<file path="src/rtl/xy_tracker.sv">
// Pixel-scan tracker: locks onto an x-y counter at (0,0) and follows it, emitting linear addresses.
// Optional saturating error counter is enabled by defining XY_TRACKER_ERRCNT_EN.
module xy_tracker #(
    parameter int WIDTH  = 640,
    parameter int HEIGHT = 480
) (
    input  logic                               clock,
    input  logic                               reset_n,
    input  logic                               enable,
    input  logic [$clog2(WIDTH)-1:0]           x,
    input  logic [$clog2(HEIGHT)-1:0]          y,
    output logic [$clog2(WIDTH*HEIGHT)-1:0]    addr,
    output logic                               valid,
    output logic                               line_end,
    output logic                               frame_end,
    output logic                               locked,
    output logic                               error,
    output logic [7:0]                         frame_count
`ifdef XY_TRACKER_ERRCNT_EN
    ,
    output logic [7:0]                         error_count
`endif
);

    localparam int X_W = $clog2(WIDTH);
    localparam int Y_W = $clog2(HEIGHT);
    localparam int A_W = $clog2(WIDTH * HEIGHT);

    typedef enum logic {
        SEARCH = 1'b0,
        LOCKED = 1'b1
    } state_t;

    state_t         state_reg, state_next;
    logic [X_W-1:0] ex_reg, ex_next;
    logic [Y_W-1:0] ey_reg, ey_next;
    logic [A_W-1:0] addr_reg, addr_next;
    logic           valid_reg, valid_next;
    logic           line_end_reg, line_end_next;
    logic           frame_end_reg, frame_end_next;
    logic           error_reg, error_next;
    logic [7:0]     frame_count_reg, frame_count_next;

    logic           accept;
    logic           at_last_col;
    logic           at_last_row;
    logic [A_W-1:0] addr_calc;

    // An accepted sample always equals the expected coordinate, so the raw inputs are
    // in range here; the product is formed at full address width and cannot overflow.
    assign addr_calc   = A_W'(y) * A_W'(WIDTH) + A_W'(x);
    assign at_last_col = (x == X_W'(WIDTH - 1));
    assign at_last_row = (y == Y_W'(HEIGHT - 1));

    always_comb begin
        state_next       = state_reg;
        ex_next          = ex_reg;
        ey_next          = ey_reg;
        addr_next        = addr_reg;
        valid_next       = 1'b0;
        line_end_next    = 1'b0;
        frame_end_next   = 1'b0;
        error_next       = 1'b0;
        frame_count_next = frame_count_reg;
        accept           = 1'b0;

        if (enable) begin
            case (state_reg)
                SEARCH: begin
                    if (x == '0 && y == '0) begin
                        state_next = LOCKED;
                        accept     = 1'b1;
                    end
                end
                LOCKED: begin
                    if (x == ex_reg && y == ey_reg) begin
                        accept = 1'b1;
                    end else begin
                        // A mismatch never relocks in the same cycle, even at (0,0).
                        state_next = SEARCH;
                        error_next = 1'b1;
                        ex_next    = '0;
                        ey_next    = '0;
                    end
                end
                default: begin
                    state_next = SEARCH;
                end
            endcase
        end

        if (accept) begin
            valid_next     = 1'b1;
            addr_next      = addr_calc;
            line_end_next  = at_last_col;
            frame_end_next = at_last_col && at_last_row;
            if (at_last_col && at_last_row) begin
                frame_count_next = frame_count_reg + 8'd1;
            end
            if (at_last_col) begin
                ex_next = '0;
                ey_next = at_last_row ? '0 : y + 1'b1;
            end else begin
                ex_next = x + 1'b1;
                ey_next = y;
            end
        end
    end

    always_ff @(posedge clock or negedge reset_n) begin
        if (!reset_n) begin
            state_reg       <= SEARCH;
            ex_reg          <= '0;
            ey_reg          <= '0;
            addr_reg        <= '0;
            valid_reg       <= 1'b0;
            line_end_reg    <= 1'b0;
            frame_end_reg   <= 1'b0;
            error_reg       <= 1'b0;
            frame_count_reg <= 8'd0;
        end else begin
            state_reg       <= state_next;
            ex_reg          <= ex_next;
            ey_reg          <= ey_next;
            addr_reg        <= addr_next;
            valid_reg       <= valid_next;
            line_end_reg    <= line_end_next;
            frame_end_reg   <= frame_end_next;
            error_reg       <= error_next;
            frame_count_reg <= frame_count_next;
        end
    end

`ifdef XY_TRACKER_ERRCNT_EN
    logic [7:0] error_count_reg;

    always_ff @(posedge clock or negedge reset_n) begin
        if (!reset_n) begin
            error_count_reg <= 8'd0;
        end else if (error_next && error_count_reg != 8'hFF) begin
            error_count_reg <= error_count_reg + 8'd1;
        end
    end

    assign error_count = error_count_reg;
`endif

    assign addr        = addr_reg;
    assign valid       = valid_reg;
    assign line_end    = line_end_reg;
    assign frame_end   = frame_end_reg;
    assign locked      = (state_reg == LOCKED);
    assign error       = error_reg;
    assign frame_count = frame_count_reg;

endmodule

</file>
<file path="config.mk">
export PLATFORM = asap7
export DESIGN_NAME = xy_tracker
export DESIGN_NICKNAME = d
export VERILOG_FILES = /design/src/rtl/xy_tracker.sv
export SDC_FILE = /design/constraint.sdc
export NUM_CORES = 1
export LEC_CHECK = 0
export ABC_CLOCK_PERIOD_IN_PS = 1310
export BUFFER_PORTS_ARGS = -buffer_cell BUFx2_ASAP7_75t_R
export CAP_MARGIN = 25
export CORE_UTILIZATION = 55
export CORNER = TC
export DETAILED_ROUTE_END_ITERATION = 16
export GPL_TIMING_DRIVEN = 0
export MAX_ROUTING_LAYER = M5
export PLACE_DENSITY = 0.83
export SLEW_MARGIN = 30
export SYNTH_ARGS = -nofsm -noshare
export SYNTH_HDL_FRONTEND = slang
export SYNTH_SLANG_ARGS = --single-unit
</file>
<file path="constraint.sdc">
# times in ps, capacitances in fF
create_clock -name clock -period 1310 [get_ports clock]
set_input_delay 262 -clock clock [delete_from_list [all_inputs] [get_ports clock]]
set_output_delay 262 -clock clock [all_outputs]
set_load 5 [all_outputs]
</file>
==> metrics, run 1 <==
status finished, final reports clean; drt wl/cell 1.86 microns; row count 36; Synth top area share 35.3%; Reg clk slew, reported paths 48 ps; Switching Share 33.6%; first-pass iteration count of the detailed router 3; routability cong. 0.651; via count 3,841; Max stage delay on crit path 82 ps; Final setup violation count 0; Cell Area, Placed 63.1 sq um; cell internal pwr 0.0558 mW; clock sinks 51; clk_skew 7.00 ps; CP Capture Type flip-flop; Core Region 96.6 sq um; Nets 523; Vias/cell 6.74; CP max stage cell FAx1; Max-Cap Viols 0; Hold WC Path Type reg -> reg; total track usage 11.9%; CTS buffer count 5; Hold Buf Count CTS 0; post-synthesis compound-gate area fraction 15.8%; chip height 12.0 microns; Fin. Hold Viols 0; Peak VDD IR 0.424 mV; CP Max Fanout 10; Detail Route Antenna Nets 0; fraction of the mapped netlist area in adder cells 2.21%; port buffer count 49; CP arrival 724 ps; Die Area 143 sq um; Residual DRC 0; wirelength, routed 1.06 mm; required time worst endpoint 1347 ps; CTS max path bufs 2; Crit Path Class in -> reg; Setup Fix Bufs, Post-CTS 0; fin. max-slew vios 0; main combinational cell family by area after synthesis simple AND/OR/NAND/NOR gates; Setup crit start kind primary input; Yosys reg bits 51; crit-path cells BUFx2 -> BUFx2 -> AND2x2 -> FAx1 -> INVx1 -> AO31x2 -> OR5x1 -> AND5x1 -> NAND2x1 -> OR3x1 -> MAJx2 -> AOI22x1; xor/xnor cell area share of the yosys netlist 17.9%; Sw Pwr 0.0283 mW; fin crit share 52.4%; P&R area growth vs syn 16.7%; P_leak 50.5 nW; chip width 12.0 microns; Design Area, Final 63.9 sq um; cts repair resizes 0; clock period minus final worst setup slack 687 ps; CTS tree built; CTS Root Cell BUFx2; post-synthesis area per instance 0.141 sq um; number of flip-flops in the largest register 19; CP dominant cell by count BUFx2; largest area contributor in the netlist DFFASRHQNx1; Max Clock Freq 1460 MHz; Setup TNS Final 0 ps; Ys Warns 1; RSZ-0062 raised after global routing false; share of cells above drive strength 1 38.4%; Seq pwr share 40.8%; distinct cell type count after synthesis 36; Antenna Diode Count 0; Max H-tree Level 2; Mapped Area 54.7 sq um; PwrDens 1320 mW/mm^2; Slew HR 68.9%; Seq/Total Area, Yosys 35.3%; vias in the first global route 3,598; clock latency on the worst-skew pair 59 ps; combinational power share 30.2%; post-synthesis simple-gate area fraction 21.4%; largest net degree at the start of global routing 24; cell count after synthesis 389; first-pass GRT wire length 1.75 mm; Congestion Overflow GR 0; initial core utilization 56.7%; Final HPWL DP 859 microns; worst slew pin tran 99.5 ps; I/O pin count 54; Starting DRT DRC Count 97; Synth area leaders DFFASRHQNx1 (35%), XNOR2x2 (14%), NOR2x1 (3.8%), INVx1 (3.8%), OAI22x1 (3.5%); Clock power frac 29.1%
per-stage QoR:
step / total power [mW] / util, % / cells / worst slack, ps / hold slack, ps
floorplan: 0.0561 / - / 439 / 634 / 54.8
global placement: 0.0602 / 64.8 / 560 / 576 / 56.1
detailed placement: 0.0609 / 65.3 / 562 / 565 / 57.0
CTS: 0.0843 / 66.1 / 570 / 629 / 54.6
global route: 0.0865 / 66.1 / 570 / 613 / 57.4
finish: 0.0841 / 66.1 / 570 / 623 / 54.3
critical path, delay by kind of cell:
kind	cells	cell delay, ps
buffers and inverters	3	110
AOI/OAI and AO/OA	2	54
adders and majority gates	2	119
and+or+nand+nor	5	175
layout by cell type (no fill, tap or decap):
| master | instances |
|---|---|
| AND2x2 | 18 |
| AND3x1 | 20 |
| AND4x1 | 5 |
| AND5x1 | 2 |
| AO21x1 | 19 |
| AO221x1 | 2 |
| AO22x1 | 1 |
| AO31x2 | 2 |
| AO32x1 | 1 |
| AOI21x1 | 2 |
| AOI221x1 | 1 |
| AOI22x1 | 2 |
| BUFx12 | 1 |
| BUFx12f | 1 |
| BUFx2 | 71 |
| BUFx3 | 6 |
| BUFx6f | 1 |
| BUFx8 | 2 |
| DFFASRHQNx1 | 51 |
| FAx1 | 4 |
| INVx1 | 47 |
| INVx4 | 1 |
| MAJx2 | 3 |
| NAND2x1 | 14 |
| NAND3x1 | 1 |
| NOR2x1 | 24 |
| NOR3x1 | 1 |
| OA211x2 | 4 |
| OA21x2 | 16 |
| OA31x2 | 1 |
| OAI21x1 | 9 |
| OAI22x1 | 13 |
| OR2x2 | 4 |
| OR3x1 | 11 |
| OR4x1 | 16 |
| OR5x1 | 9 |
| TIEHIx1 | 51 |
| XNOR2x1 | 1 |
| XNOR2x2 | 49 |
| XOR2x2 | 11 |
Yosys cell counts:
master and n:
DFFASRHQNx1 51, XNOR2x2 49, INVx1 47, NOR2x1 24, AND3x1 20, AO21x1 19
AND2x2 18, BUFx2 17, OA21x2 16, OR4x1 16, NAND2x1 14, OAI22x1 13
OR3x1 11, XOR2x2 11, OAI21x1 9, OR5x1 9, BUFx3 6, AND4x1 5
FAx1 4, OA211x2 4, OR2x2 4, MAJx2 3, AND5x1 2, AO221x1 2
AO31x2 2, AOI21x1 2, AOI22x1 2, AO22x1 1, AO32x1 1, AOI221x1 1
BUFx6f 1, NAND3x1 1, NOR3x1 1, OA31x2 1, TIEHIx1 1, XNOR2x1 1
path summary, 6_finish.rpt:
path	start	to	slack (ps)	cells past startpoint
max in group asynchronous	reset_n	addr[2]$_DFFE_PN0P_	1037	2
worst max register to register	ex_reg[6]$_DFFE_PN0P_	frame_count[7]$_DFFE_PN0P_	882	9
worst min-delay path	addr[16]$_DFFE_PN0P_	addr[16]$_DFFE_PN0P_	54	1
worst max-delay path	y[3]	addr[18]$_DFFE_PN0P_	623	12
min in group asynchronous	reset_n	addr[16]$_DFFE_PN0P_	200	1
worst min register to register	addr[16]$_DFFE_PN0P_	addr[16]$_DFFE_PN0P_	54	1
per-layer routing:
metal	up-vias	wire length, microns	track usage (%)
M7	-	0	-
M6	0	0	-
M5	0	34	2.54
M4	32	96	1.37
M3	242	537	18.7
M2	2103	395	21.8
M1	1464	-	-
cell type report:
class	count	area (sq um)
repair buffers	51	4.07
tie cells	51	2.23
plain buffers	24	1.91
clock buffers	7	0.714
multi-input cells	266	31.4
flip-flops and latches	51	19.3
clock inverters	1	0.0875
fillers	518	32.7
inverters	47	2.06
well taps	72	2.10
power by group through the flow:
stage | logic [mW] | registers, mW | clock network, mW
after floorplan | 0.0204 | 0.0357 | 0
final | 0.0254 | 0.0343 | 0.0245
after global routing | 0.0265 | 0.0343 | 0.0258
after detailed placement | 0.0252 | 0.0357 | 0
after CTS | 0.0253 | 0.0343 | 0.0247
after global placement | 0.0244 | 0.0357 | 0
logic make-up after synthesis:
kind of cell               after synthesis
and+or+nand+nor                        125
AOI/OAI and AO/OA                       73
buffers and inverters                   71
xor gates and xnor gates                61
DFF                                     51
adders and majority gates                7
other                                    1
Power figures use the tool's default switching activity.
==> run 2, diff against run 1 <==
Settings changed: ABC_CLOCK_PERIOD_IN_PS 1310 to 587, CORE_UTILIZATION 55 to 53.
Clock period 1310 ps to 587 ps, I/O delays scaled along.
==> metrics, run 2 (synthesis results as in run 1) <==
Max Clock Freq 1870 MHz; share of cells above drive strength 1 38.1% (-0.25 points); CTS Root Cell BUFx2; Hold WC Path Type reg -> reg; CP Capture Type flip-flop; worst slew pin tran 161 ps (+61.5 ps); clock sinks 51 (unchanged); first-pass GRT wire length 1.75 mm (about the same); dpl ws -11.5 ps (-577 ps); Crit Path Class in -> reg; Detail Route Antenna Nets 0 (unchanged); clock period minus final worst setup slack 534 ps; Max-Cap Viols 0 (unchanged); first-pass iteration count of the detailed router 3 (unchanged); RSZ-0062 raised after global routing false; chip width 12.2 microns (+1.6%); CP Max Fanout 10 (unchanged); M4 wire len 102 microns (+6.3%); initial core utilization 54.2% (-2.4 points); I/O pin count 54 (unchanged); clk_skew 7.82 ps (+0.815 ps); drt wl/cell 1.86 microns (-0.19%); wirelength, routed 1.06 mm (-0.19%); chip height 12.2 microns (+1.6%); Switching Share 36.3% (+2.7 points); CTS tree built; status finished, final reports clean; P&R area growth vs syn 15.7%; commonest non-fill, non-tap cell in the layout BUFx2; Setup Fix Bufs, Post-CTS 0 (unchanged); CTS max path bufs 2 (unchanged); Routed M2 length 393 microns (-0.51%); Max H-tree Level 2 (unchanged); DR WL M3 533 microns (-0.74%); fin. max-slew vios 0 (unchanged); Slew HR 49.7% (-19 points); Sw Pwr 0.0652 mW (+130%); Die Area 148 sq um (+3.1%); Residual DRC 0 (unchanged); Reg clk slew, reported paths 51 ps (+4 ps); port buffer count 49 (unchanged); Clock power frac 26.6% (-2.5 points); Final HPWL DP 839 microns (-2.4%); Fin. Hold Viols 0 (unchanged); Seq pwr share 42.5% (+1.7 points); Nets 521 (-0.38%); via count 3,888 (+1.2%); routability cong. 0.643 (-1.1%); Final setup violation count 0 (unchanged); PwrDens 2840 mW/mm^2 (+120%); final total power 0.180 mW (+110%); final design utilization 62.8% (-3.4 points); CTS buffer count 5 (unchanged); Setup TNS Final 0 ps (unchanged); largest net degree at the start of global routing 52 (+120%); vias in the first global route 3,632 (+0.94%); required time worst endpoint 627 ps (-720 ps); Cell Area, Placed 62.6 sq um (-0.69%); total track usage 11.7% (-0.18 points); cell internal pwr 0.115 mW (+110%); clock latency on the worst-skew pair 62 ps (+3 ps); Starting DRT DRC Count 70 (-28%); Antenna Diode Count 0 (unchanged); cts repair resizes 0 (unchanged); fin worst setup slack 52.7 ps (-571 ps); Core Region 101 sq um (+4.5%); number of flip-flops in the largest register 19 (unchanged); P_leak 49.6 nW (-1.9%); Vias/cell 6.82 (+1.2%); Congestion Overflow GR 0 (unchanged); combinational power share 30.8% (+0.6 points); Hold Buf Count CTS 0 (unchanged); row count 37 (+2.8%); CP arrival 575 ps (-149 ps); Setup crit start kind primary input; Peak VDD IR 1.18 mV (+180%); Design Area, Final 63.3 sq um (-0.89%); most frequent cells in the layout BUFx2 (70), DFFASRHQNx1 (51), TIEHIx1 (51); fin crit share 91.0%
[run 2: cell type report]
type                    instances  area, sq um
flip-flops and latches         51         19.3
fillers                       541         37.6
repair buffers                 49         3.59
clock buffers                   5        0.365
inverters                      47         2.06
well taps                      74         2.16
clock inverters                 3        0.292
plain buffers                  24         1.91
multi-input cells             266         31.4
tie cells                      51         2.23
[run 2: power by group through the flow]
stage / logic (mW) / clock network, mW / registers (mW)
floorplan: 0.0454 / 0 / 0.0797
global placement: 0.0544 / 0 / 0.0798
detailed placement: 0.0551 / 0 / 0.0798
CTS: 0.0552 / 0.0486 / 0.0766
global route: 0.0579 / 0.0514 / 0.0766
finish: 0.0554 / 0.0480 / 0.0766
[run 2: through the flow]
step	hold slack, ps	cells
finish	54.1	570
global route	56.7	570
CTS	54.2	570
detailed placement	56.8	562
global placement	56.6	562
floorplan	54.8	439
[run 2: metal layers]
metal,vias to the layer above,track usage (%),share of wire (%)
M2,2130,21.6,37
M5,0,2.36,3.0
M3,261,18.4,50
M6,0,-,0
M7,-,-,0
M1,1460,-,-
M4,37,1.45,9.6
[run 2: path summary, 6_finish.rpt]
kind,to,slack (ps),start,cells after the start
min in group asynchronous,addr[6]$_DFFE_PN0P_,70,reset_n,1
min reg2reg,addr[16]$_DFFE_PN0P_,54,addr[16]$_DFFE_PN0P_,1
max in group asynchronous,addr[7]$_DFFE_PN0P_,474,reset_n,1
max,addr[18]$_DFFE_PN0P_,53,y[3],12
min,addr[16]$_DFFE_PN0P_,54,addr[16]$_DFFE_PN0P_,1
max reg2reg,frame_count[7]$_DFFE_PN0P_,157,ey_reg[5]$_DFFE_PN0P_,9
[run 2: critical path, stage by stage]
cell and delay [ps]:
BUFx2 18, BUFx2 36, AND2x2 34, FAx1 78, INVx1 54, AO31x2 38
OR5x1 24, AND5x1 49, NAND2x1 26, OR3x1 42, MAJx2 37, AOI22x1 16
==> run 3, diff against run 2 <==
Settings changed: CAP_MARGIN 25 to 20, RECOVER_POWER set to 25.
==> metrics, run 3 (synthesis results as in run 1) <==
status finished, final reports clean; Final setup violation count 0 (unchanged); chip height 12.2 microns (unchanged); most frequent cells in the layout BUFx2 (71), DFFASRHQNx1 (51), TIEHIx1 (51); Hold Buf Count CTS 0 (unchanged); number of flip-flops in the largest register 19 (unchanged); Reg clk slew, reported paths 51 ps (about the same); total track usage 11.7% (unchanged); PwrDens 2840 mW/mm^2 (about the same); Setup crit start kind primary input; via count 3,888 (unchanged); Max H-tree Level 2 (unchanged); P_leak 49.6 nW (about the same); Nets 521 (unchanged); Vias/cell 6.82 (unchanged); Slew HR 28.8% (-21 points); Max stage delay on crit path 78 ps (about the same); Peak VDD IR 1.18 mV (about the same); wirelength, routed 1.06 mm (unchanged); Hold WC Path Type reg -> reg; chip width 12.2 microns (unchanged); Crit Path Class in -> reg; vias in the first global route 3,632 (unchanged); clk_skew 7.82 ps (unchanged); CTS buffer count 5 (unchanged); DR WL M3 533 microns (unchanged); Final HPWL DP 839 microns (unchanged); CP Buf/Inv Count 3 (unchanged); final design utilization 62.7% (about the same); CP arrival 575 ps (about the same); clock sinks 51 (unchanged); CTS max path bufs 2 (unchanged); RSZ-0062 raised after global routing false; Setup Fix Bufs, Post-CTS 0 (unchanged); share of cells above drive strength 1 38.1% (unchanged); Starting DRT DRC Count 70 (unchanged); required time worst endpoint 627 ps (about the same); CP dominant cell by count BUFx2; Setup TNS Final 0 ps (unchanged); Residual DRC 0 (unchanged); Core Region 101 sq um (unchanged); CTS tree built; CP Capture Type flip-flop; fill count 541 (unchanged); crit-path cells BUFx2 -> BUFx2 -> AND2x2 -> FAx1 -> INVx1 -> AO31x2 -> OR5x1 -> AND5x1 -> NAND2x1 -> OR3x1 -> MAJx2 -> AOI22x1; Max-Cap Viols 0 (unchanged); routability cong. 0.643 (unchanged); fin crit share 91.0% (unchanged); drt wl/cell 1.86 microns (unchanged); CP max stage cell FAx1; cts repair resizes 0 (unchanged); Antenna Diode Count 0 (unchanged); Die Area 148 sq um (unchanged); initial core utilization 54.2% (unchanged); commonest non-fill, non-tap cell in the layout BUFx2; P&R area growth vs syn 15.7% (about the same); Routed M2 length 393 microns (unchanged); worst r2r src ey_reg[5]$_DFFE_PN0P_; clock period minus final worst setup slack 534 ps (unchanged); Fin. Hold Viols 0 (unchanged); Detail Route Antenna Nets 0 (unchanged); worst slew pin tran 228 ps (+66.8 ps); Crit path max-delay family simple AND/OR/NAND/NOR gates; CTS Root Cell BUFx2; Critical Path Start y[3]; fin. max-slew vios 0 (unchanged); largest net degree at the start of global routing 52 (unchanged); cell count after placement 562 (unchanged); Max Clock Freq 1870 MHz (unchanged); fin cells 570 (unchanged); CP Max Fanout 10 (unchanged); Congestion Overflow GR 0 (unchanged); M4 wire len 102 microns (unchanged); row count 37 (unchanged); port buffer count 49 (unchanged); first-pass iteration count of the detailed router 3 (unchanged); I/O pin count 54 (unchanged); hold path start addr[16]$_DFFE_PN0P_; first-pass GRT wire length 1.75 mm (unchanged); clock latency on the worst-skew pair 62 ps (about the same)
-- run 3: cell types whose count changed in the layout (fill, tap and decap cells not counted) --
| cell | before | now |
|---|---|---|
| BUFx2 | 70 | 71 |
| BUFx3 | 7 | 6 |
-- run 3: per-stage QoR --
step	hold slack, ps	worst slack (ps)	instance area, sq um	power [mW]
floorplan	54.8	55.3	56.9	0.125
global placement	56.6	-2.15	62.6	0.134
detailed placement	56.8	-11.5	62.6	0.135
CTS	54.2	56.0	63.3	0.180
global route	56.7	35.9	63.3	0.186
finish	54.1	52.7	63.3	0.180
-- run 3: per-layer routing --
metal | vias up | GRT usage, % | share of wire, %
M1 | 1460 | - | -
M2 | 2130 | 21.6 | 37
M3 | 261 | 18.4 | 50
M4 | 37 | 1.45 | 9.6
M5 | 0 | 2.36 | 3.0
M6 | 0 | - | 0
M7 | - | - | 0
-- run 3: layout make-up --
cell class | instances | area (sq um) | area share (%)
buffer | 24 | 1.91 | 3.02
tap | 74 | 2.16 | 3.41
clock buffer | 5 | 0.365 | 0.576
multi-input combinational | 266 | 31.4 | 49.6
clock inverter | 3 | 0.292 | 0.461
sequential | 51 | 19.3 | 30.5
inverter | 47 | 2.06 | 3.25
timing repair buffer | 49 | 3.57 | 5.64
tie | 51 | 2.23 | 3.52
-- run 3: where the power goes --
group	leakage (nW)	internal (mW)	total (mW)	switching, mW
clock	0.699	0.0119	0.0480	0.0360
sequential	9.51	0.0766	0.0766	0.00000937
combinational	39.3	0.0261	0.0554	0.0292
total	49.6	0.115	0.180	0.0652
-- run 3: worst paths after layout --
path / end / slack [ps] / cells after the start
min: addr[16]$_DFFE_PN0P_ / 54 / 1
min in group asynchronous: addr[6]$_DFFE_PN0P_ / 92 / 1
max: addr[18]$_DFFE_PN0P_ / 53 / 12
max reg2reg: frame_count[7]$_DFFE_PN0P_ / 157 / 9
min reg2reg: addr[16]$_DFFE_PN0P_ / 54 / 1
max in group asynchronous: addr[7]$_DFFE_PN0P_ / 445 / 1
